`src/rtl/sparc_pkg.sv`:
```
// Shared SPARC definitions for the sequencer: Bicc condition encodings, icc bit
// positions, sequencer state encoding and the Bicc condition evaluator.
package sparc_pkg;

   localparam logic [3:0] COND_BN   = 4'h0;
   localparam logic [3:0] COND_BE   = 4'h1;
   localparam logic [3:0] COND_BLE  = 4'h2;
   localparam logic [3:0] COND_BL   = 4'h3;
   localparam logic [3:0] COND_BLEU = 4'h4;
   localparam logic [3:0] COND_BCS  = 4'h5;
   localparam logic [3:0] COND_BNEG = 4'h6;
   localparam logic [3:0] COND_BVS  = 4'h7;
   localparam logic [3:0] COND_BA   = 4'h8;
   localparam logic [3:0] COND_BNE  = 4'h9;
   localparam logic [3:0] COND_BG   = 4'hA;
   localparam logic [3:0] COND_BGE  = 4'hB;
   localparam logic [3:0] COND_BGU  = 4'hC;
   localparam logic [3:0] COND_BCC  = 4'hD;
   localparam logic [3:0] COND_BPOS = 4'hE;
   localparam logic [3:0] COND_BVC  = 4'hF;

   localparam int ICC_N = 3;
   localparam int ICC_Z = 2;
   localparam int ICC_V = 1;
   localparam int ICC_C = 0;

   typedef enum logic [1:0] {
      S_FETCH = 2'd0,
      S_EXEC  = 2'd1,
      S_HALT  = 2'd2
   } seq_state_t;

   function automatic logic cond_eval(input logic [3:0] cond, input logic [3:0] nzvc);
      logic n, z, v, c, r;
      n = nzvc[ICC_N];
      z = nzvc[ICC_Z];
      v = nzvc[ICC_V];
      c = nzvc[ICC_C];
      r = 1'b0;
      case (cond)
         COND_BA:   r = 1'b1;
         COND_BN:   r = 1'b0;
         COND_BNE:  r = !z;
         COND_BE:   r = z;
         COND_BG:   r = !(z | (n ^ v));
         COND_BLE:  r = z | (n ^ v);
         COND_BGE:  r = !(n ^ v);
         COND_BL:   r = n ^ v;
         COND_BGU:  r = !(c | z);
         COND_BLEU: r = c | z;
         COND_BCC:  r = !c;
         COND_BCS:  r = c;
         COND_BPOS: r = !n;
         COND_BNEG: r = n;
         COND_BVC:  r = !v;
         COND_BVS:  r = v;
         default:   r = 1'b0;
      endcase
      return r;
   endfunction

endpackage

```
`src/rtl/pc_next_calc.sv`:
```
// Combinational next PC/nPC/annul computation for a non-annulled instruction
// completing execution. Decode priority is JMPL > CALL > Bicc > sequential.
module pc_next_calc
   import sparc_pkg::*;
#(
   parameter int ADDR_W = 32
) (
   input  logic [ADDR_W-1:0] pc,
   input  logic [ADDR_W-1:0] npc,
   input  logic [3:0]        icc,
   input  logic              is_bicc,
   input  logic              is_call,
   input  logic              is_jmpl,
   input  logic [4:0]        cond_code,
   input  logic [21:0]       disp22,
   input  logic [29:0]       disp30,
   input  logic [ADDR_W-1:0] jmpl_target,
   output logic [ADDR_W-1:0] pc_next,
   output logic [ADDR_W-1:0] npc_next,
   output logic              annul_next,
   output logic              taken,
   output logic              misalign
);

   logic [ADDR_W-1:0] seq_npc;
   logic [ADDR_W-1:0] bicc_target;
   logic [ADDR_W-1:0] call_target;
   logic              cond_true;

   // Word displacements are sign-extended; all sums wrap modulo 2^ADDR_W.
   assign seq_npc     = npc + ADDR_W'(4);
   assign bicc_target = pc + ADDR_W'($signed({disp22, 2'b00}));
   assign call_target = pc + ADDR_W'($signed({disp30, 2'b00}));
   assign cond_true   = cond_eval(cond_code[3:0], icc);

   always_comb begin
      pc_next    = npc;
      npc_next   = seq_npc;
      annul_next = 1'b0;
      taken      = 1'b0;
      misalign   = 1'b0;
      if (is_jmpl) begin
         if (jmpl_target[1:0] != 2'b00) begin
            misalign = 1'b1;
            pc_next  = pc;
            npc_next = npc;
         end else begin
            npc_next = jmpl_target;
            taken    = 1'b1;
         end
      end else if (is_call) begin
         npc_next = call_target;
         taken    = 1'b1;
      end else if (is_bicc) begin
         taken = cond_true;
         if (cond_true) begin
            npc_next = bicc_target;
         end
         // BA,a annuls its slot even though taken; other a=1 branches annul only when untaken.
         annul_next = cond_code[4] & (!cond_true | (cond_code[3:0] == COND_BA));
      end
   end

endmodule

```
`src/rtl/branch_sequencer.sv`:
```
// Owns PC/nPC and icc; walks each instruction through fetch and execute, applying
// Bicc/CALL/JMPL redirects with SPARC delayed-branch annul semantics.
module branch_sequencer
   import sparc_pkg::*;
#(
   parameter int                ADDR_W   = 32,
   parameter logic [ADDR_W-1:0] RESET_PC = '0
) (
   input  logic              clk,
   input  logic              reset,
   output logic              fetch_req,
   output logic [ADDR_W-1:0] fetch_addr,
   input  logic              fetch_ack,
   input  logic              is_bicc,
   input  logic [4:0]        cond_code,
   input  logic [21:0]       disp22,
   input  logic              is_call,
   input  logic [29:0]       disp30,
   input  logic              is_jmpl,
   input  logic [ADDR_W-1:0] jmpl_target,
   input  logic              exec_done,
   input  logic              cc_we,
   input  logic [3:0]        alu_nzvc,
   output logic [ADDR_W-1:0] pc,
   output logic [ADDR_W-1:0] npc,
   output logic [3:0]        icc,
   output logic              exec_en,
   output logic              branch_taken,
   output logic              misalign
);

   seq_state_t        state_reg, state_next;
   logic [ADDR_W-1:0] pc_reg, pc_next;
   logic [ADDR_W-1:0] npc_reg, npc_next;
   logic [3:0]        icc_reg, icc_next;
   logic              annul_reg, annul_next;
   logic              taken_reg, taken_next;
   logic              misalign_reg, misalign_next;
   logic              dec_bicc_reg, dec_bicc_next;
   logic              dec_call_reg, dec_call_next;
   logic              dec_jmpl_reg, dec_jmpl_next;
   logic [4:0]        dec_cond_reg, dec_cond_next;
   logic [21:0]       dec_disp22_reg, dec_disp22_next;
   logic [29:0]       dec_disp30_reg, dec_disp30_next;

   logic [ADDR_W-1:0] calc_pc, calc_npc;
   logic              calc_annul, calc_taken, calc_misalign;

   pc_next_calc #(.ADDR_W(ADDR_W)) u_pc_next_calc (
      .pc          (pc_reg),
      .npc         (npc_reg),
      .icc         (icc_reg),
      .is_bicc     (dec_bicc_reg),
      .is_call     (dec_call_reg),
      .is_jmpl     (dec_jmpl_reg),
      .cond_code   (dec_cond_reg),
      .disp22      (dec_disp22_reg),
      .disp30      (dec_disp30_reg),
      .jmpl_target (jmpl_target),
      .pc_next     (calc_pc),
      .npc_next    (calc_npc),
      .annul_next  (calc_annul),
      .taken       (calc_taken),
      .misalign    (calc_misalign)
   );

   always_comb begin
      state_next      = state_reg;
      pc_next         = pc_reg;
      npc_next        = npc_reg;
      icc_next        = icc_reg;
      annul_next      = annul_reg;
      taken_next      = 1'b0;
      misalign_next   = misalign_reg;
      dec_bicc_next   = dec_bicc_reg;
      dec_call_next   = dec_call_reg;
      dec_jmpl_next   = dec_jmpl_reg;
      dec_cond_next   = dec_cond_reg;
      dec_disp22_next = dec_disp22_reg;
      dec_disp30_next = dec_disp30_reg;
      fetch_req       = 1'b0;
      exec_en         = 1'b0;
      case (state_reg)
         S_FETCH: begin
            fetch_req = 1'b1;
            if (fetch_ack) begin
               dec_bicc_next   = is_bicc;
               dec_call_next   = is_call;
               dec_jmpl_next   = is_jmpl;
               dec_cond_next   = cond_code;
               dec_disp22_next = disp22;
               dec_disp30_next = disp30;
               state_next      = S_EXEC;
            end
         end
         S_EXEC: begin
            if (annul_reg) begin
               // Annulled delay slot: skip it in one cycle, exec_done is ignored.
               annul_next = 1'b0;
               pc_next    = npc_reg;
               npc_next   = npc_reg + ADDR_W'(4);
               state_next = S_FETCH;
            end else begin
               exec_en = 1'b1;
               if (exec_done) begin
                  if (cc_we) begin
                     icc_next = alu_nzvc;
                  end
                  if (calc_misalign) begin
                     misalign_next = 1'b1;
                     state_next    = S_HALT;
                  end else begin
                     pc_next    = calc_pc;
                     npc_next   = calc_npc;
                     annul_next = calc_annul;
                     taken_next = calc_taken;
                     state_next = S_FETCH;
                  end
               end
            end
         end
         S_HALT: begin
            state_next = S_HALT;
         end
         default: begin
            state_next = S_FETCH;
         end
      endcase
   end

   always_ff @(posedge clk or posedge reset) begin
      if (reset) begin
         state_reg      <= S_FETCH;
         pc_reg         <= RESET_PC;
         npc_reg        <= RESET_PC + ADDR_W'(4);
         icc_reg        <= '0;
         annul_reg      <= 1'b0;
         taken_reg      <= 1'b0;
         misalign_reg   <= 1'b0;
         dec_bicc_reg   <= 1'b0;
         dec_call_reg   <= 1'b0;
         dec_jmpl_reg   <= 1'b0;
         dec_cond_reg   <= '0;
         dec_disp22_reg <= '0;
         dec_disp30_reg <= '0;
      end else begin
         state_reg      <= state_next;
         pc_reg         <= pc_next;
         npc_reg        <= npc_next;
         icc_reg        <= icc_next;
         annul_reg      <= annul_next;
         taken_reg      <= taken_next;
         misalign_reg   <= misalign_next;
         dec_bicc_reg   <= dec_bicc_next;
         dec_call_reg   <= dec_call_next;
         dec_jmpl_reg   <= dec_jmpl_next;
         dec_cond_reg   <= dec_cond_next;
         dec_disp22_reg <= dec_disp22_next;
         dec_disp30_reg <= dec_disp30_next;
      end
   end

   assign fetch_addr   = pc_reg;
   assign pc           = pc_reg;
   assign npc          = npc_reg;
   assign icc          = icc_reg;
   assign branch_taken = taken_reg;
   assign misalign     = misalign_reg;

endmodule

```
`config.mk`:
```
export PLATFORM = asap7
export DESIGN_NAME = branch_sequencer
export DESIGN_NICKNAME = d
export VERILOG_FILES = /design/src/rtl/sparc_pkg.sv /design/src/rtl/pc_next_calc.sv /design/src/rtl/branch_sequencer.sv
export SDC_FILE = /design/constraint.sdc
export NUM_CORES = 1
export LEC_CHECK = 0
export ABC_AREA = 1
export BUFFER_PORTS_ARGS = -buffer_cell BUFx2_ASAP7_75t_R
export CAP_MARGIN = 40
export CORE_MARGIN = 1
export CORE_UTILIZATION = 35
export CORNER = BC
export DETAILED_ROUTE_END_ITERATION = 10
export GPL_TIMING_DRIVEN = 0
export SLEW_MARGIN = 25
export SYNTH_ARGS = -nofsm -noshare
export SYNTH_HDL_FRONTEND = slang
export SYNTH_HIERARCHICAL = 1
export SYNTH_MINIMUM_KEEP_SIZE = 0
export SYNTH_SLANG_ARGS = --single-unit
```
`constraint.sdc`:
```
# times in ps, capacitances in fF
create_clock -name clk -period 373 [get_ports clk]
set_input_delay 55.95 -clock clk [delete_from_list [all_inputs] [get_ports clk]]
set_output_delay 55.95 -clock clk [all_outputs]
set_load 0.5 [all_outputs]
```
[Yosys cells after proc, flatten, opt, wreduce, memory -nomap -nowiden]
Index checks and enable logic that the tools add are counted.
Storage, ports and cells
  flip-flop bits (word level): 133
  input port bits: 101
  output and inout port bits: 104
  logic and storage cells: 98
Operators by class
  add/sub/neg operators: 3
  eq/ne operators: 21
  muxes and demuxes: 38
  bitwise operators: 6
  reductions and logical operators: 17
Operator list (number)
  $mux W32: 13
  $add A32 B32 Y32: 2
  $add A32 B3 Y32 const B: 1
  $eq A4 B4 Y1 const B: 8
  $mux W1: 19
  $eq A4 B3 Y1 const B: 4
  $pmux W1 S16: 1
  $reduce_and A4 Y1: 3
  $eq A4 B2 Y1 const B: 2
  $logic_not A1 Y1: 8
  $mux W2: 4
  $ne A3 B3 Y1 const B: 2
  $pmux W2 S3: 1
  $eq A4 B1 Y1 const B: 1
  $logic_not A4 Y1: 1
  $ne A2 B2 Y1 const B: 2
  $reduce_and A2 Y1: 2
  $reduce_bool A2 Y1: 2
  $or A1 B1 Y1: 3
  $eq A2 B1 Y1 const B: 1
  $eq A2 B2 Y1 const B: 1
  $logic_not A2 Y1: 1
  $and A1 B1 Y1: 1
  $not A1 Y1: 1
  $xor A1 B1 Y1: 1

[Logic depth before layout (Yosys ltp)]
Gate-level depths: netlist of run 1.
  depth in word-level cells: 13
  gate-level depth with buffers: 19

[Modules after synthesis]
The synthesis of run 1 kept the hierarchy.
Modules (own cells, without submodules)
  pc_next_calc: instances 1, cells an instance 1254, area an instance 123.536 um^2, sequential area each 0.000 um^2
  branch_sequencer: instances 1, cells an instance 861, area an instance 112.135 um^2, sequential area each 50.418 um^2

[Worst setup path after synthesis of run 1]
Ideal clock, no wire load.
  path type: reg-to-reg
  start: register pc_reg[2] (netlist: fetch_addr[2])
  end: register npc_reg[26] (netlist: npc[26])
  data arrival time: 288.3 ps
  required time: 357.9 ps
  setup slack: 69.6 ps
  cell stages (with the launch flop): 19
  period minus slack after synthesis: 303.4 ps
  path through: DFFASRHQNx1 -> INVx1 -> BUFx2 -> NAND2x1 -> INVx1 -> FAx1 -> INVx1 -> NAND2x1 -> AOI21x1 -> NAND2x1 -> NAND2x1 -> NAND3x1 -> AND3x1 -> OA21x2 -> NOR2x1 -> OAI21x1 -> AND2x2 -> OAI21x1 -> NAND2x1
Between the ends
  word-level cells in the longest chain between the ends: 8
  elaborated cells on any way between the ends: 9
  those cells by class: add/sub: 2; mux: 7
Ends and longest elaborated chain
  start: declaration: line branch_sequencer.sv:33  | logic [ADDR_W-1:0] pc_reg, pc_next;
  start signal: assignment: line branch_sequencer.sv:148  | pc_reg <= pc_next;
  $add A32 B32 Y32: line pc_next_calc.sv:32  | assign bicc_target = pc + ADDR_W'($signed({disp22, 2'b00}));
  $mux W32: line pc_next_calc.sv:56  | if (cond_true) begin
  $mux W32: line pc_next_calc.sv:54  | end else if (is_bicc) begin
  $mux W32 *: line pc_next_calc.sv:51  | end else if (is_call) begin
  $mux W32 *: line pc_next_calc.sv:42  | if (is_jmpl) begin
  named net calc_npc[26]: line branch_sequencer.sv:46  | logic [ADDR_W-1:0] calc_pc, calc_npc;
  $mux W32 *: line branch_sequencer.sv:109  | if (calc_misalign) begin
  $mux W32 *: line branch_sequencer.sv:105  | if (exec_done) begin
  $mux W32 *: line branch_sequencer.sv:97  | if (annul_reg) begin
  end signal: assignment: line branch_sequencer.sv:135  | npc_reg <= RESET_PC + ADDR_W'(4);
  end signal: assignment: line branch_sequencer.sv:149  | npc_reg <= npc_next;
  end: declaration: line branch_sequencer.sv:34  | logic [ADDR_W-1:0] npc_reg, npc_next;
Mark *: on every way through the listed nets, which the timed path passes. The rest lies on a longest branch. The select of a mux whose other input is x is not followed.
A chain may end at the register's enable or synchronous reset.

[Final worst setup path of run 1]
  start: register dec_jmpl_reg
  end: register npc_reg[26] (netlist: npc[26])
Between the ends
  elaborated cells on any way between the ends: 8
  those cells by class: eq/ne: 2; mux: 5; reduce/logical: 1
RTL lines
  start: declaration: line branch_sequencer.sv:41  | logic dec_jmpl_reg, dec_jmpl_next;
  start signal: assignment: line branch_sequencer.sv:156  | dec_jmpl_reg <= dec_jmpl_next;
  $mux W1: line pc_next_calc.sv:42
  named net calc_misalign: line branch_sequencer.sv:47  | logic calc_annul, calc_taken, calc_misalign;
  $ne A2 B2 Y1 (no source line)
  $reduce_and A4 Y1 (no source line)
The timed path passes the listed nets, and every way through them passes these cells. The select of a mux whose other input is x is not followed.

==> results, run 1 <==
- The layout has 3502 filler cells.
- From left edge to right edge, the die measures 27.9 µm.
- For this run, asynchronously set or reset flops after synthesis account for 100%.
- Among cell families on the critical path, the largest total delay comes from buffers and inverters.
- The total clock sinks is 133.
- The final period demand of the worst path is 357 ps.
- Traced cell by cell, the critical path runs through INVx1, BUFx3, INVx1, AO21x1, BUFx2, INVx1, BUFx2, NAND2x1, AND3x4, INVx2, BUFx4f, OAI21x1, NAND2x1.
- Across all layers, the routed design uses 19500 vias.
- After floorplanning, the core was divided into 95 placement rows.
- After legalization and detailed placement, the total HPWL measured 6.10 mm.
- In the synthesized netlist the dominant register cell turns out to be DFFASRHQNx1_ASAP7_75t_R.
- The total wire length is 7.16 mm.
- At the worst endpoint, the arrival time is 401 ps.
- The clock tree from TritonCTS is done.
- The final number of setup-violating endpoints is 0.
- The longest clock path from root to sink contains 2 buffers.
- Setup repair after global routing left no endpoint under its margin.
- The final total negative setup slack is 0 ps.
- The first-pass detailed-route iteration total is 4.
- The number of remaining DRC errors is 0.
- The average wire length per cell after detail routing is 2.59 µm.
- The synthesized design contains 133 register bits.
- The via count of the first global-routing pass is 17800.
- The biggest cell delay along the critical path is 45 ps.
- Dividing the final minimum period by the clock period gives 95.8%.
- The signed area change from the synthesized netlist to the final layout is 16.5%.
- The worst clock skew is 8.13 ps.
- The total standard cell area after synthesis is 236 µm².
- The initial standard-cell utilization of the core is 35.4%.
- The worst setup path is captured at a flip-flop.
- The worst hold path begins at disp22[11].
- The overall fraction of global-route tracks in use is 11.0%.
- The number of ports placed on the die boundary is 205.
- The capture endpoint of the worst hold path is dec_disp22_reg[11]$_DFFE_PP0P_.
- The number of buffers and inverters on the critical path is 8.
- The standard cell with the maximum stage delay on the critical path is DFFASRHQNx1_ASAP7_75t_R.
- The flow ran to the end, and the final reports show no timing, DRC or antenna violations.
- The worst register-to-register path begins at dec_jmpl_reg$_DFFE_PP0P_.
- The count of yosys warnings during synthesis is 33.
- Counting the buffers created by CTS gives 17.
- The number of instances in the synthesized netlist is 2115.
- The power density over the cells is 29000 mW/mm².
- The DRC marker count from the first detailed-route iteration is 305.
- In the post-synthesis netlist, the biggest area contributors are DFFASRHQNx1_ASAP7_75t_R (21%), NOR2x1_ASAP7_75t_R (11%), AO21x1_ASAP7_75t_R (9.1%), NAND2x1_ASAP7_75t_R (8.9%), OAI21x1_ASAP7_75t_R (8.7%).
- The share of synthesized area in the top cell type comes to 21.4%.
- In the routed layout, each cell is associated on average with a via count of 7.04.
- The die covers 781 µm².
- The endpoint of the worst-slack reg-to-reg timing path is npc[26]$_DFFE_PP0P_.
- VDD sags by at most 0.00817 V.
- Sequential elements use 21.4% of the synthesized area.
- In this design, the critical path's most frequently occurring cell is INVx1_ASAP7_75t_R.
- The number of maximum-capacitance violations is 0.
- Counting instances, the worst hold path has a depth of 2.
- The leading area contributor after synthesis is DFFASRHQNx1_ASAP7_75t_R.
- Final hold analysis gives a worst-case slack of 4.43 ps.
- The largest net degree at the start of global routing is 49.
- The clock-pin slew on the worst setup and hold paths is 10 ps.
- The total overflow left after global routing is 0.
- In this run the tightest slew margin relative to its limit is 57.1%.
- For the pin with the worst max-slew slack, the measured transition is 137 ps.
- CTS built an H-tree with a depth of 4.
- The core area is 665 µm².
- The first global-routing pass estimated 10.4 mm of wire.
- Clock tree synthesis selected as its root buffer the cell BUFx8_ASAP7_75t_R.
- Buffers placed on the I/O ports in this run total 204.
- The critical path is of the reg2reg type.
- The hold violation total from the final report is 0.
- The number of antenna diodes in the final layout is 0.
- The number of cells on the worst reg-to-reg path is 13.
- The count of different cell masters after synthesis is 42.
- The final net count is 2621.
- The mean instance size in the synthesized netlist is 0.111 µm².
- The maximum frequency from static timing analysis is 2800 MHz.
- In this run the static leakage power is 158 nW.
- The congestion estimate from routability-driven global placement came to 0.626.
- In this run the worst hold path is classified as in2reg.
- The number of slew-limit violations in the final report is 0.
- The fraction of final layout cells with drive strength greater than 1 is 29.0%.
- The kind of launch point of the worst setup path is a flip-flop.
- The clock reaches the later pin of the worst-skew pair after 65 ps.
- The die height is 27.9 µm.
- For the worst setup path, the data required time is 417 ps.
- After clock tree synthesis, the repair step resized 0 gates.
- Along the worst path, the maximum fanout reaches 10.
- The reg-to-reg setup timing slack is 16 ps.
- In this run the remaining antenna-violating nets after routing total 0.
-- worst register-to-register path: stages, from the launching register on --
cell and delay, ps:
DFFASRHQNx1_ASAP7_75t_R 45, INVx1_ASAP7_75t_R 9, BUFx3_ASAP7_75t_R 20, INVx1_ASAP7_75t_R 34, AO21x1_ASAP7_75t_R 25, BUFx2_ASAP7_75t_R 21
INVx1_ASAP7_75t_R 27, BUFx2_ASAP7_75t_R 34, NAND2x1_ASAP7_75t_R 19, AND3x4_ASAP7_75t_R 28, INVx2_ASAP7_75t_R 20, BUFx4f_ASAP7_75t_R 28
OAI21x1_ASAP7_75t_R 16, NAND2x1_ASAP7_75t_R 13
-- per-stage QoR --
| step | instance area (µm²) | cells | util [%] | power [mW] | setup WS [ps] |
|---|---|---|---|---|---|
| 2_1_floorplan | 241 | 2247 | - | 6.21 | 69.6 |
| 5_1_grt | 274 | 2769 | 41.3 | 8.23 | 12.3 |
| 3_5_place_dp | 264 | 2691 | 39.7 | 7.14 | 26.7 |
| 6_report | 274 | 2769 | 41.3 | 7.95 | 15.6 |
| 3_3_place_gp | 263 | 2689 | 39.6 | 7.10 | 28.6 |
| 4_1_cts | 274 | 2769 | 41.3 | 7.94 | 21.0 |
-- synth_stat cells (11+ instances only) --
cell	n
DFFASRHQNx1_ASAP7_75t_R	133
XOR2x2_ASAP7_75t_R	82
XNOR2x2_ASAP7_75t_R	33
AOI22x1_ASAP7_75t_R	26
OAI21x1_ASAP7_75t_R	176
NAND2x1_ASAP7_75t_R	241
INVx2_ASAP7_75t_R	12
NOR2x2_ASAP7_75t_R	12
AO21x1_ASAP7_75t_R	245
AND2x2_ASAP7_75t_R	83
OA21x2_ASAP7_75t_R	44
AOI21x1_ASAP7_75t_R	129
BUFx3_ASAP7_75t_R	19
INVx1_ASAP7_75t_R	309
BUFx2_ASAP7_75t_R	94
NOR2x1_ASAP7_75t_R	307
NAND2x2_ASAP7_75t_R	12
NAND3x1_ASAP7_75t_R	11
OR2x2_ASAP7_75t_R	14
BUFx6f_ASAP7_75t_R	16
AND3x1_ASAP7_75t_R	37
-- metal layers --
layer  part of all wire [%]  GRT usage, %  routed length (µm)
M7                        0             0                   0
M6                        0             0                   0
M5                      3.7          2.99                 262
M4                      9.0          2.90                 644
M3                       50          22.7                3560
M2                       38          24.7                2690
-- cell usage in the layout (no fill, tap or decap), types with 11 or more instances in the layout --
cell / count
BUFx3_ASAP7_75t_R: 19
OA21x2_ASAP7_75t_R: 44
NOR2x1_ASAP7_75t_R: 307
AO21x1_ASAP7_75t_R: 245
DFFASRHQNx1_ASAP7_75t_R: 133
NAND3x1_ASAP7_75t_R: 11
OR2x2_ASAP7_75t_R: 14
AOI21x1_ASAP7_75t_R: 129
OAI21x1_ASAP7_75t_R: 176
NOR2x2_ASAP7_75t_R: 12
TIEHIx1_ASAP7_75t_R: 133
INVx2_ASAP7_75t_R: 12
NAND2x2_ASAP7_75t_R: 12
INVx1_ASAP7_75t_R: 308
AND2x2_ASAP7_75t_R: 83
BUFx2_ASAP7_75t_R: 349
BUFx6f_ASAP7_75t_R: 16
XNOR2x2_ASAP7_75t_R: 33
AOI22x1_ASAP7_75t_R: 26
NAND2x1_ASAP7_75t_R: 241
XOR2x2_ASAP7_75t_R: 82
BUFx16f_ASAP7_75t_R: 18
AND3x1_ASAP7_75t_R: 37
-- cells by family (layout without fill, tap and decap cells) --
kind of cell | after synthesis | count (layout) | synth area share, %
and+or+nand+nor | 738 | 738 | 28.7
buffers and inverters | 462 | 746 | 11.4
other | 1 | 133 | 0.0186
xor gates and xnor gates | 119 | 119 | 8.12
AOI/OAI and AO/OA | 653 | 653 | 29.8
DFF | 133 | 133 | 21.4
adders and majority gates | 9 | 9 | 0.563
-- report_power, final --
group          switching, mW  leakage (nW)  internal, mW
clock network          0.264          6.90         0.514
logic                   3.54           136          2.55
registers              0.217          15.0         0.868
-- timing repair --
item / CTS / global route
setup buffers: 0 / 0
endpoints found under the hold margin: 51 / 0
hold buffers: 46 / 0
-- worst max-delay path by stage --
| stage | startpoint | end | slack, ps | cells past startpoint |
|---|---|---|---|---|
| 2_1_floorplan | fetch_addr[2]$_DFFE_PP0P_ | npc[26]$_DFFE_PP0P_ | 70 | 18 |
| 3_3_place_gp | dec_jmpl_reg$_DFFE_PP0P_ | npc[26]$_DFFE_PP0P_ | 29 | 13 |
| 3_5_place_dp | dec_jmpl_reg$_DFFE_PP0P_ | npc[26]$_DFFE_PP0P_ | 27 | 13 |
| 4_1_cts | dec_jmpl_reg$_DFFE_PP0P_ | npc[26]$_DFFE_PP0P_ | 21 | 13 |
| 5_1_grt | dec_jmpl_reg$_DFFE_PP0P_ | npc[26]$_DFFE_PP0P_ | 12 | 13 |
| 6_report | dec_jmpl_reg$_DFFE_PP0P_ | npc[26]$_DFFE_PP0P_ | 16 | 13 |
-- cell type report --
type                       count  area, µm²  area share [%]
timing repair buffer         252       18.9            6.87
multi-input combinational   1519        158            57.7
clock buffer                  27       6.72            2.45
buffer                       139       12.5            4.54
tap                          238       6.94            2.53
inverter                     323       14.4            5.25
tie                          133       5.82            2.12
clock inverter                 5      0.437           0.159
sequential                   133       50.4            18.4
No activity file was read; power rests on OpenSTA's default activity.
==> run 2: changes to the inputs <==
--- a/config.mk
+++ b/config.mk
@@ -13,6 +13,7 @@
 export CORNER = BC
 export DETAILED_ROUTE_END_ITERATION = 10
 export GPL_TIMING_DRIVEN = 0
+export REMOVE_ABC_BUFFERS = 1
 export SLEW_MARGIN = 25
 export SYNTH_ARGS = -nofsm -noshare
 export SYNTH_HDL_FRONTEND = slang
==> results, run 2 (synthesis gave the netlist of run 1 again) <==
- The analysis attributes to net switching a power of 3.93 mW.
- The critical path contains buffers and inverters numbering 4 combined.
- The number of buffers created by CTS is 17.
- The total wire length is 6.34 mm.
- From synthesis to final layout, the design area changed by 14.0%.
- The leakage power is 155 nW.
- The final period demand of the worst path is 362 ps.
- TritonCTS built the clock tree.
- The sum of internal, switching and leakage power is 7.68 mW.
- The number of buffers inserted by port buffering is 204.
- In this run switching power makes up 51.2% of total power.
- The largest net degree at the start of global routing is 57.
- Summed over all nets, the half-perimeter wirelength after detailed placement is 5.08 mm.
- The cell area after placement is 256 µm².
- The routed length on M3 is 3.05 mm.
- In the final routing, the length of wire on M2 measures 2.56 mm.
- The part of the total power dissipated in sequential elements is 14.7%.
- The largest individual stage delay along the critical path comes from the cell DFFASRHQNx1_ASAP7_75t_R.
- The average wire length per cell after detail routing is 2.39 µm.
- After global routing the overflow that remains totals 0.
- The number of ports placed on the die boundary is 205.
- The via count of the first global-routing pass is 16600.
- Setup slack closes at 10.8 ps.
- The number of antenna cells inserted is 0.
- For the pin with the worst max-slew slack, the measured transition is 176 ps.
- IR analysis of the VDD net gives a maximum drop of 0.00640 V.
- Measured against its own limit, the worst slew margin works out to 45.0%.
- Combinational logic burns 75.3% of the power.
- The master cell of the clock root buffer is BUFx8_ASAP7_75t_R.
- The first global-routing pass estimated 9.41 mm of wire.
- The final net count is 2504.
- Traced cell by cell, the critical path runs through INVx3, INVx2, AO21x2, INVx4, NAND2x2, AND3x4, INVx6, AOI211x1, AO21x1.
- The first routing iteration left 264 violations.
- The source of the worst register-to-register timing path is dec_jmpl_reg$_DFFE_PP0P_.
- STA classifies the critical path startpoint as a flip-flop.
- The clock-pin slew on the worst setup and hold paths is 11 ps.
- The minimum setup slack after placement is -172 ps.
- In this run the horizontal extent of the chip is 27.9 µm.
- The maximum frequency from static timing analysis is 2760 MHz.
- The die height is 27.9 µm.
- Along the worst path, the maximum fanout reaches 28.
- The family with the most delay on the worst path is buffers and inverters.
- The internal cell power is 3.74 mW.
- At the end of routability-driven placement, the weighted congestion stood at 0.608.
- The routed wire length on M4 is 483 µm.
- The reg-to-reg setup timing slack is 11 ps.
- The worst hold path passes through 2 cells.
- The total clock sinks is 133.
- The run finished with clean final reports.
- The detail route stage leaves a number of antenna-violating nets equal to 0.
- The source of the worst hold timing path is disp30[6].
- The number of H-tree levels is 4.
- The endpoint identified for the worst register-to-register timing path is fetch_addr[11]$_DFFE_PP0P_.
- The kind of end point of the critical path is a flip-flop.
- The share of total power dissipated in the clock network is 10.0%.
- In this design, the stage delay of the slowest critical-path cell is 49 ps.
- For hold timing, the worst endpoint is dec_disp30_reg[6]$_DFFE_PP0P_.
- The path type of the worst min-delay path is in2reg.
- At the later pin of the worst-skew pair, clock insertion delay measures 69 ps.
- The tool flagged a number of max-cap violations equal to 0.
- The overall fraction of global-route tracks in use is 9.72%.
- Setup repair after global routing left no endpoint under its margin.
- The leading cell type in the layout, fill and taps excluded is NOR2x1_ASAP7_75t_R.
- For the worst setup path, the data arrival time is 406 ps.
- After detailed routing, the number of remaining DRC violations is 0.
- Using the TritonRoute via totals, the vias-per-cell ratio works out to 6.92.
- The site row count is 95.
- The critical path crosses 9 cells after its start point.
- No sink is reached through more buffers than the 2 on the longest clock path.
- Leaving out fill and tap cells, the most frequent cells in the layout are NOR2x1_ASAP7_75t_R (307), INVx1_ASAP7_75t_R (304), BUFx2_ASAP7_75t_R (249).
- The category of the most critical setup path is reg2reg.
- The post-CTS repair timing setup buffer count is 0.
- The depth of the worst register-to-register path is 9.
- The total die area is 781 µm².
- For the worst setup path, the data required time is 417 ps.
- The post-route netlist has 25.8% of its cells at a drive strength greater than 1.
- The pre-antenna-repair detailed-routing pass consisted of 4 iterations.
- The number of vias in the routed layout is 18300.
- The hold violation total from the final report came to 0.
- The final number of setup-violating endpoints is 0.
- The power density over the cells is 28600 mW/mm².
- Dividing the final minimum period by the clock period gives 97.1%.
- The filler cells instantiated in the layout total 3410.
- Once layout is done, the placed cells without fillers occupy 269 µm².
- The core region is 665 µm².
- For this configuration, the core starts out at a cell density of 35.4%.
- The number of slew-limit violations in the final report is 0.
- The worst clock skew is 12.3 ps.
==> run 2: changes by cell type in the layout (fill, tap and decap cells not counted), moves of 3 or more <==
cell,change
INVx1_ASAP7_75t_R,-4
CKINVDCx6p67_ASAP7_75t_R,+4
BUFx4f_ASAP7_75t_R,-7
BUFx6f_ASAP7_75t_R,-10
BUFx10_ASAP7_75t_R,+6
CKINVDCx5p33_ASAP7_75t_R,+4
BUFx16f_ASAP7_75t_R,+7
BUFx2_ASAP7_75t_R,-100
BUFx12f_ASAP7_75t_R,-3
BUFx3_ASAP7_75t_R,-19
==> run 2: power by group through the flow <==
stage	combinational, mW	clock, mW	sequential [mW]
2_1_floorplan	4.95	0	1.12
4_1_cts	5.77	0.778	1.13
3_5_place_dp	5.74	0	1.14
3_3_place_gp	5.80	0	1.16
6_report	5.78	0.767	1.13
5_1_grt	6.03	0.802	1.15
==> run 2: layout make-up <==
type,count,area [µm²],share of cell area (%)
timing repair buffer,271,23.4,8.70
sequential,133,50.4,18.8
tap,238,6.94,2.58
clock buffer,17,5.31,1.97
tie,133,5.82,2.16
multi-input combinational,1522,159,59.2
inverter,323,14.6,5.41
clock inverter,15,3.32,1.24
==> run 2: repair_timing <==
item,CTS,global route
pin swaps,1,0
cloned,3,0
setup endpoints to repair,67,22
hold buffers,30,15
gates resized for setup,9,2
endpoints found under the hold margin,43,15
==> run 2: per-layer routing <==
layer  global-route usage, %  up-vias  share of wire, %
M1                         -     7128                 -
M4                      2.22      183               7.6
M7                         0        -                 0
M3                      19.2      998                48
M6                         0        0                 0
M5                      2.95        0               3.8
M2                      23.1    10000                40
==> run 2: through the flow <==
step | cells | hold slack, ps | utilization (%) | TNS (ps)
after CTS | 2635 | 0.0674 | 40.2 | 0
after global placement | 2550 | 46.3 | 37.7 | -45309
final | 2652 | 3.46 | 40.4 | 0
after detailed placement | 2570 | 46.4 | 38.5 | -7365
after global routing | 2652 | 0.179 | 40.4 | 0
after floorplan | 2108 | 44.9 | - | -21946
==> run 2: worst max-delay path by stage <==
stage                             startpoint                          to
floorplan           dec_jmpl_reg$_DFFE_PP0P_  fetch_addr[11]$_DFFE_PP0P_
global placement    dec_jmpl_reg$_DFFE_PP0P_  fetch_addr[11]$_DFFE_PP0P_
detailed placement  dec_jmpl_reg$_DFFE_PP0P_         npc[10]$_DFFE_PP0P_
CTS                 dec_jmpl_reg$_DFFE_PP0P_  fetch_addr[11]$_DFFE_PP0P_
global route        dec_jmpl_reg$_DFFE_PP0P_  fetch_addr[11]$_DFFE_PP0P_
finish              dec_jmpl_reg$_DFFE_PP0P_  fetch_addr[11]$_DFFE_PP0P_
==> run 3: changes to the inputs <==
--- a/config.mk
+++ b/config.mk
@@ -14,7 +14,7 @@
 export DETAILED_ROUTE_END_ITERATION = 10
 export GPL_TIMING_DRIVEN = 0
 export REMOVE_ABC_BUFFERS = 1
-export SLEW_MARGIN = 25
+export SLEW_MARGIN = 30
 export SYNTH_ARGS = -nofsm -noshare
 export SYNTH_HDL_FRONTEND = slang
 export SYNTH_HIERARCHICAL = 1
==> constraint.sdc (replaced) <==
# times in ps, capacitances in fF
create_clock -name clk -period 365 [get_ports clk]
set_input_delay 54.75 -clock clk [delete_from_list [all_inputs] [get_ports clk]]
set_output_delay 54.75 -clock clk [all_outputs]
set_load 0.5 [all_outputs]
==> results, run 3 (synthesis gave the netlist of run 1 again) <==
- The number of H-tree levels is 4.
- The timing startpoint of the critical path is dec_jmpl_reg$_DFFE_PP0P_.
- The routed length on M3 is 3.10 mm.
- The global route total overflow is 0.
- The net switching share of the total power is 51.2%.
- The endpoint identified for the worst register-to-register timing path is npc[7]$_DFFE_PP0P_.
- The routed layout has 18400 vias.
- The count of antenna-violating nets left after detailed routing is 0.
- Sequential cells account for 14.7% of the total power.
- The run finished with clean final reports.
- The final critical path takes up 94.6% of the cycle.
- The source of the worst register-to-register timing path is dec_jmpl_reg$_DFFE_PP0P_.
- The maximum fanout along the worst path is 46.
- Summed over all nets, the half-perimeter wirelength after detailed placement is 5.07 mm.
- The share of total power in combinational logic is 75.3%.
- The number of slew-limit violations in the final report came to 0.
- The tool flagged a number of max-cap violations equal to 0.
- The final number of setup-violating endpoints is 0.
- For the pin with the worst max-slew slack, the measured transition is 185 ps.
- In this run the power spent charging and discharging nets is 4.02 mW.
- The fraction of final layout cells with drive strength greater than 1 is 26.2%.
- Entering global routing, the biggest net connects 51 pins.
- The site row count is 95.
- The worst register-to-register path has a depth of 8.
- Setup repair after global routing left no endpoint under its margin.
- TritonCTS built the clock tree.
- The worst-case clock buffer depth is 2.
- The via count of the first global-routing pass came to 16700.
- The kind of launch point of the worst setup path is a flip-flop.
- Buffers placed on the I/O ports in this run total 204.
- IR analysis of the VDD net gives a maximum drop of 0.00669 V.
- The total wire length is 6.36 mm.
- The kind of end point of the critical path is a flip-flop.
- The DRC marker count from the first detailed-route iteration is 315.
- The layout filler cell count is 3465.
- 0 antenna diodes ended up in the layout.
- The first-pass detailed-route iteration total is 4.
- The reg-to-reg setup timing slack is 20 ps.
- The core area is 665 µm².
- The category of the most critical setup path is reg2reg.
- Counting tap cells, the placed design contains a total of 2570 instances.
- The worst-skew pair later-pin latency is 64 ps.
- The cell area after placement is 256 µm².
- The total clock sinks is 133.
- The internal power of the cells totals 3.83 mW.
- The overall fraction of global-route tracks in use is 9.75%.
- The number of remaining DRC errors is 0.
- The clock-pin slew on the worst setup and hold paths is 12 ps.
- The area growth from synthesis to layout is 14.2%.
- For the worst setup path, the data required time is 411 ps.
- The first global-routing pass estimated 9.46 mm of wire.
- The hold violation total from the final report came to 0.
- The routed wire length on M4 is 490 µm.
- The worst path needs 345 ps of the cycle, external delays included.
- CTS placed an instance of BUFx8_ASAP7_75t_R at the clock tree root.
- The average wire length per cell after detail routing is 2.38 µm.
- The M2 wire length is 2.57 mm.
- The analysis attributes to cell leakage a power of 155 nW.
- The routability congestion estimate from global placement is 0.608.
- The clock network is responsible for 10.0% of the overall power.
- From left edge to right edge, the die measures 27.9 µm.
- Leaving out fill and tap cells, the most frequent cell in the layout is NOR2x1_ASAP7_75t_R.
- The die height is 27.9 µm.
- After the last flow step, the layout net total stands at 2517.
- The initial standard-cell utilization of the core is 35.4%.
- The tightest min-delay check is of the in2reg type.
- Data on the critical path arrives at its endpoint at 391 ps.
- The finished cells cover 269 µm².
- The die covers 781 µm².
- The most critical setup path has its endpoint at npc[7]$_DFFE_PP0P_.
- The number of ports placed on the die boundary is 205.
- The clock arrives with 6.89 ps of skew.
- The top cell types in the final layout, fill and taps aside, are NOR2x1_ASAP7_75t_R (307), INVx1_ASAP7_75t_R (303), BUFx2_ASAP7_75t_R (261).
- Dividing total power by cell area gives a power density of 29200 mW/mm².
- Headroom to the max-slew limit came out at 42.2%.
- Derived from the worst setup path, the maximum achievable clock frequency is 2900 MHz.
- TritonCTS created 17 clock buffers.
- The number of standard cells in the final layout excluding fillers is 2665.
- After detailed routing, the number of vias per cell comes to 6.90.
-- run 3: cell types whose count changed in the layout (fill, tap and decap cells not counted), sizes merged --
cell	before	now
CKINVDC	8	6
INV	330	332
BUF	288	301
-- run 3: layer usage --
layer	global-route usage (%)	up-vias	part of all wire, %
M1	-	7154	-
M2	23.1	10000	40
M3	19.6	1020	49
M4	2.29	169	7.7
M5	2.45	2	3.0
M6	0	2	0
M7	0	-	0.016
-- run 3: worst min-delay path by stage --
stage / start / end / slack (ps) / cells after the start
final: disp30[1] / dec_disp30_reg[1]$_DFFE_PP0P_ / 3 / 2
after global routing: disp30[1] / dec_disp30_reg[1]$_DFFE_PP0P_ / 0.008 / 2
after CTS: disp22[15] / dec_disp22_reg[15]$_DFFE_PP0P_ / 0.1 / 2
after detailed placement: misalign$_DFFE_PP0P_ / misalign$_DFFE_PP0P_ / 47 / 2
after global placement: misalign$_DFFE_PP0P_ / misalign$_DFFE_PP0P_ / 46 / 2
after floorplan: misalign$_DFFE_PP0P_ / misalign$_DFFE_PP0P_ / 45 / 2
-- run 3: layout make-up --
cell class	count	area, µm²	area share (%)
Clock inverter	15	2.90	1.08
Timing Repair Buffer	284	24.3	9.03
Inverter	323	14.6	5.40
Tie cell	133	5.82	2.16
Multi-Input combinational cell	1522	159	59.1
Tap cell	238	6.94	2.58
Clock buffer	17	5.31	1.97
Sequential cell	133	50.4	18.7
-- run 3: stage by stage --
stage / util [%] / power [mW] / setup WS (ps) / hold slack (ps) / setup TNS, ps
after floorplan: - / 6.20 / -356 / 44.9 / -22913
final: 40.5 / 7.85 / 19.7 / 2.64 / 0
after global routing: 40.5 / 8.16 / 12.1 / 0.00804 / 0
after CTS: 40.4 / 7.85 / 2.44 / 0.101 / 0
after detailed placement: 38.5 / 7.03 / -184 / 46.6 / -8230
after global placement: 37.7 / 7.11 / -561 / 46.3 / -47213
-- run 3: power groups by stage --
stage / Sequential, mW / Combinational (mW) / Clock [mW]
after CTS: 1.16 / 5.90 / 0.795
after global routing: 1.17 / 6.18 / 0.815
after global placement: 1.19 / 5.92 / 0
after floorplan: 1.14 / 5.05 / 0
after detailed placement: 1.16 / 5.87 / 0
final: 1.16 / 5.91 / 0.781
-- run 3: repair_timing --
item	CTS	global route
pin swaps	1	1
gates cloned	3	0
hold endpoints to repair	69	6
hold buffers	51	6
setup buffers	0	2
endpoints found under the setup margin	68	22
resized for setup	9	1
-- run 3: worst max-delay path: stages (launching register included) --
cell	delay (ps)
DFFASRHQNx1_ASAP7_75t_R	48
INVx2_ASAP7_75t_R	36
INVx2_ASAP7_75t_R	27
AO21x2_ASAP7_75t_R	31
INVx4_ASAP7_75t_R	25
NAND2x2_ASAP7_75t_R	21
AND3x4_ASAP7_75t_R	46
NAND2x1_ASAP7_75t_R	32
OA21x2_ASAP7_75t_R	22
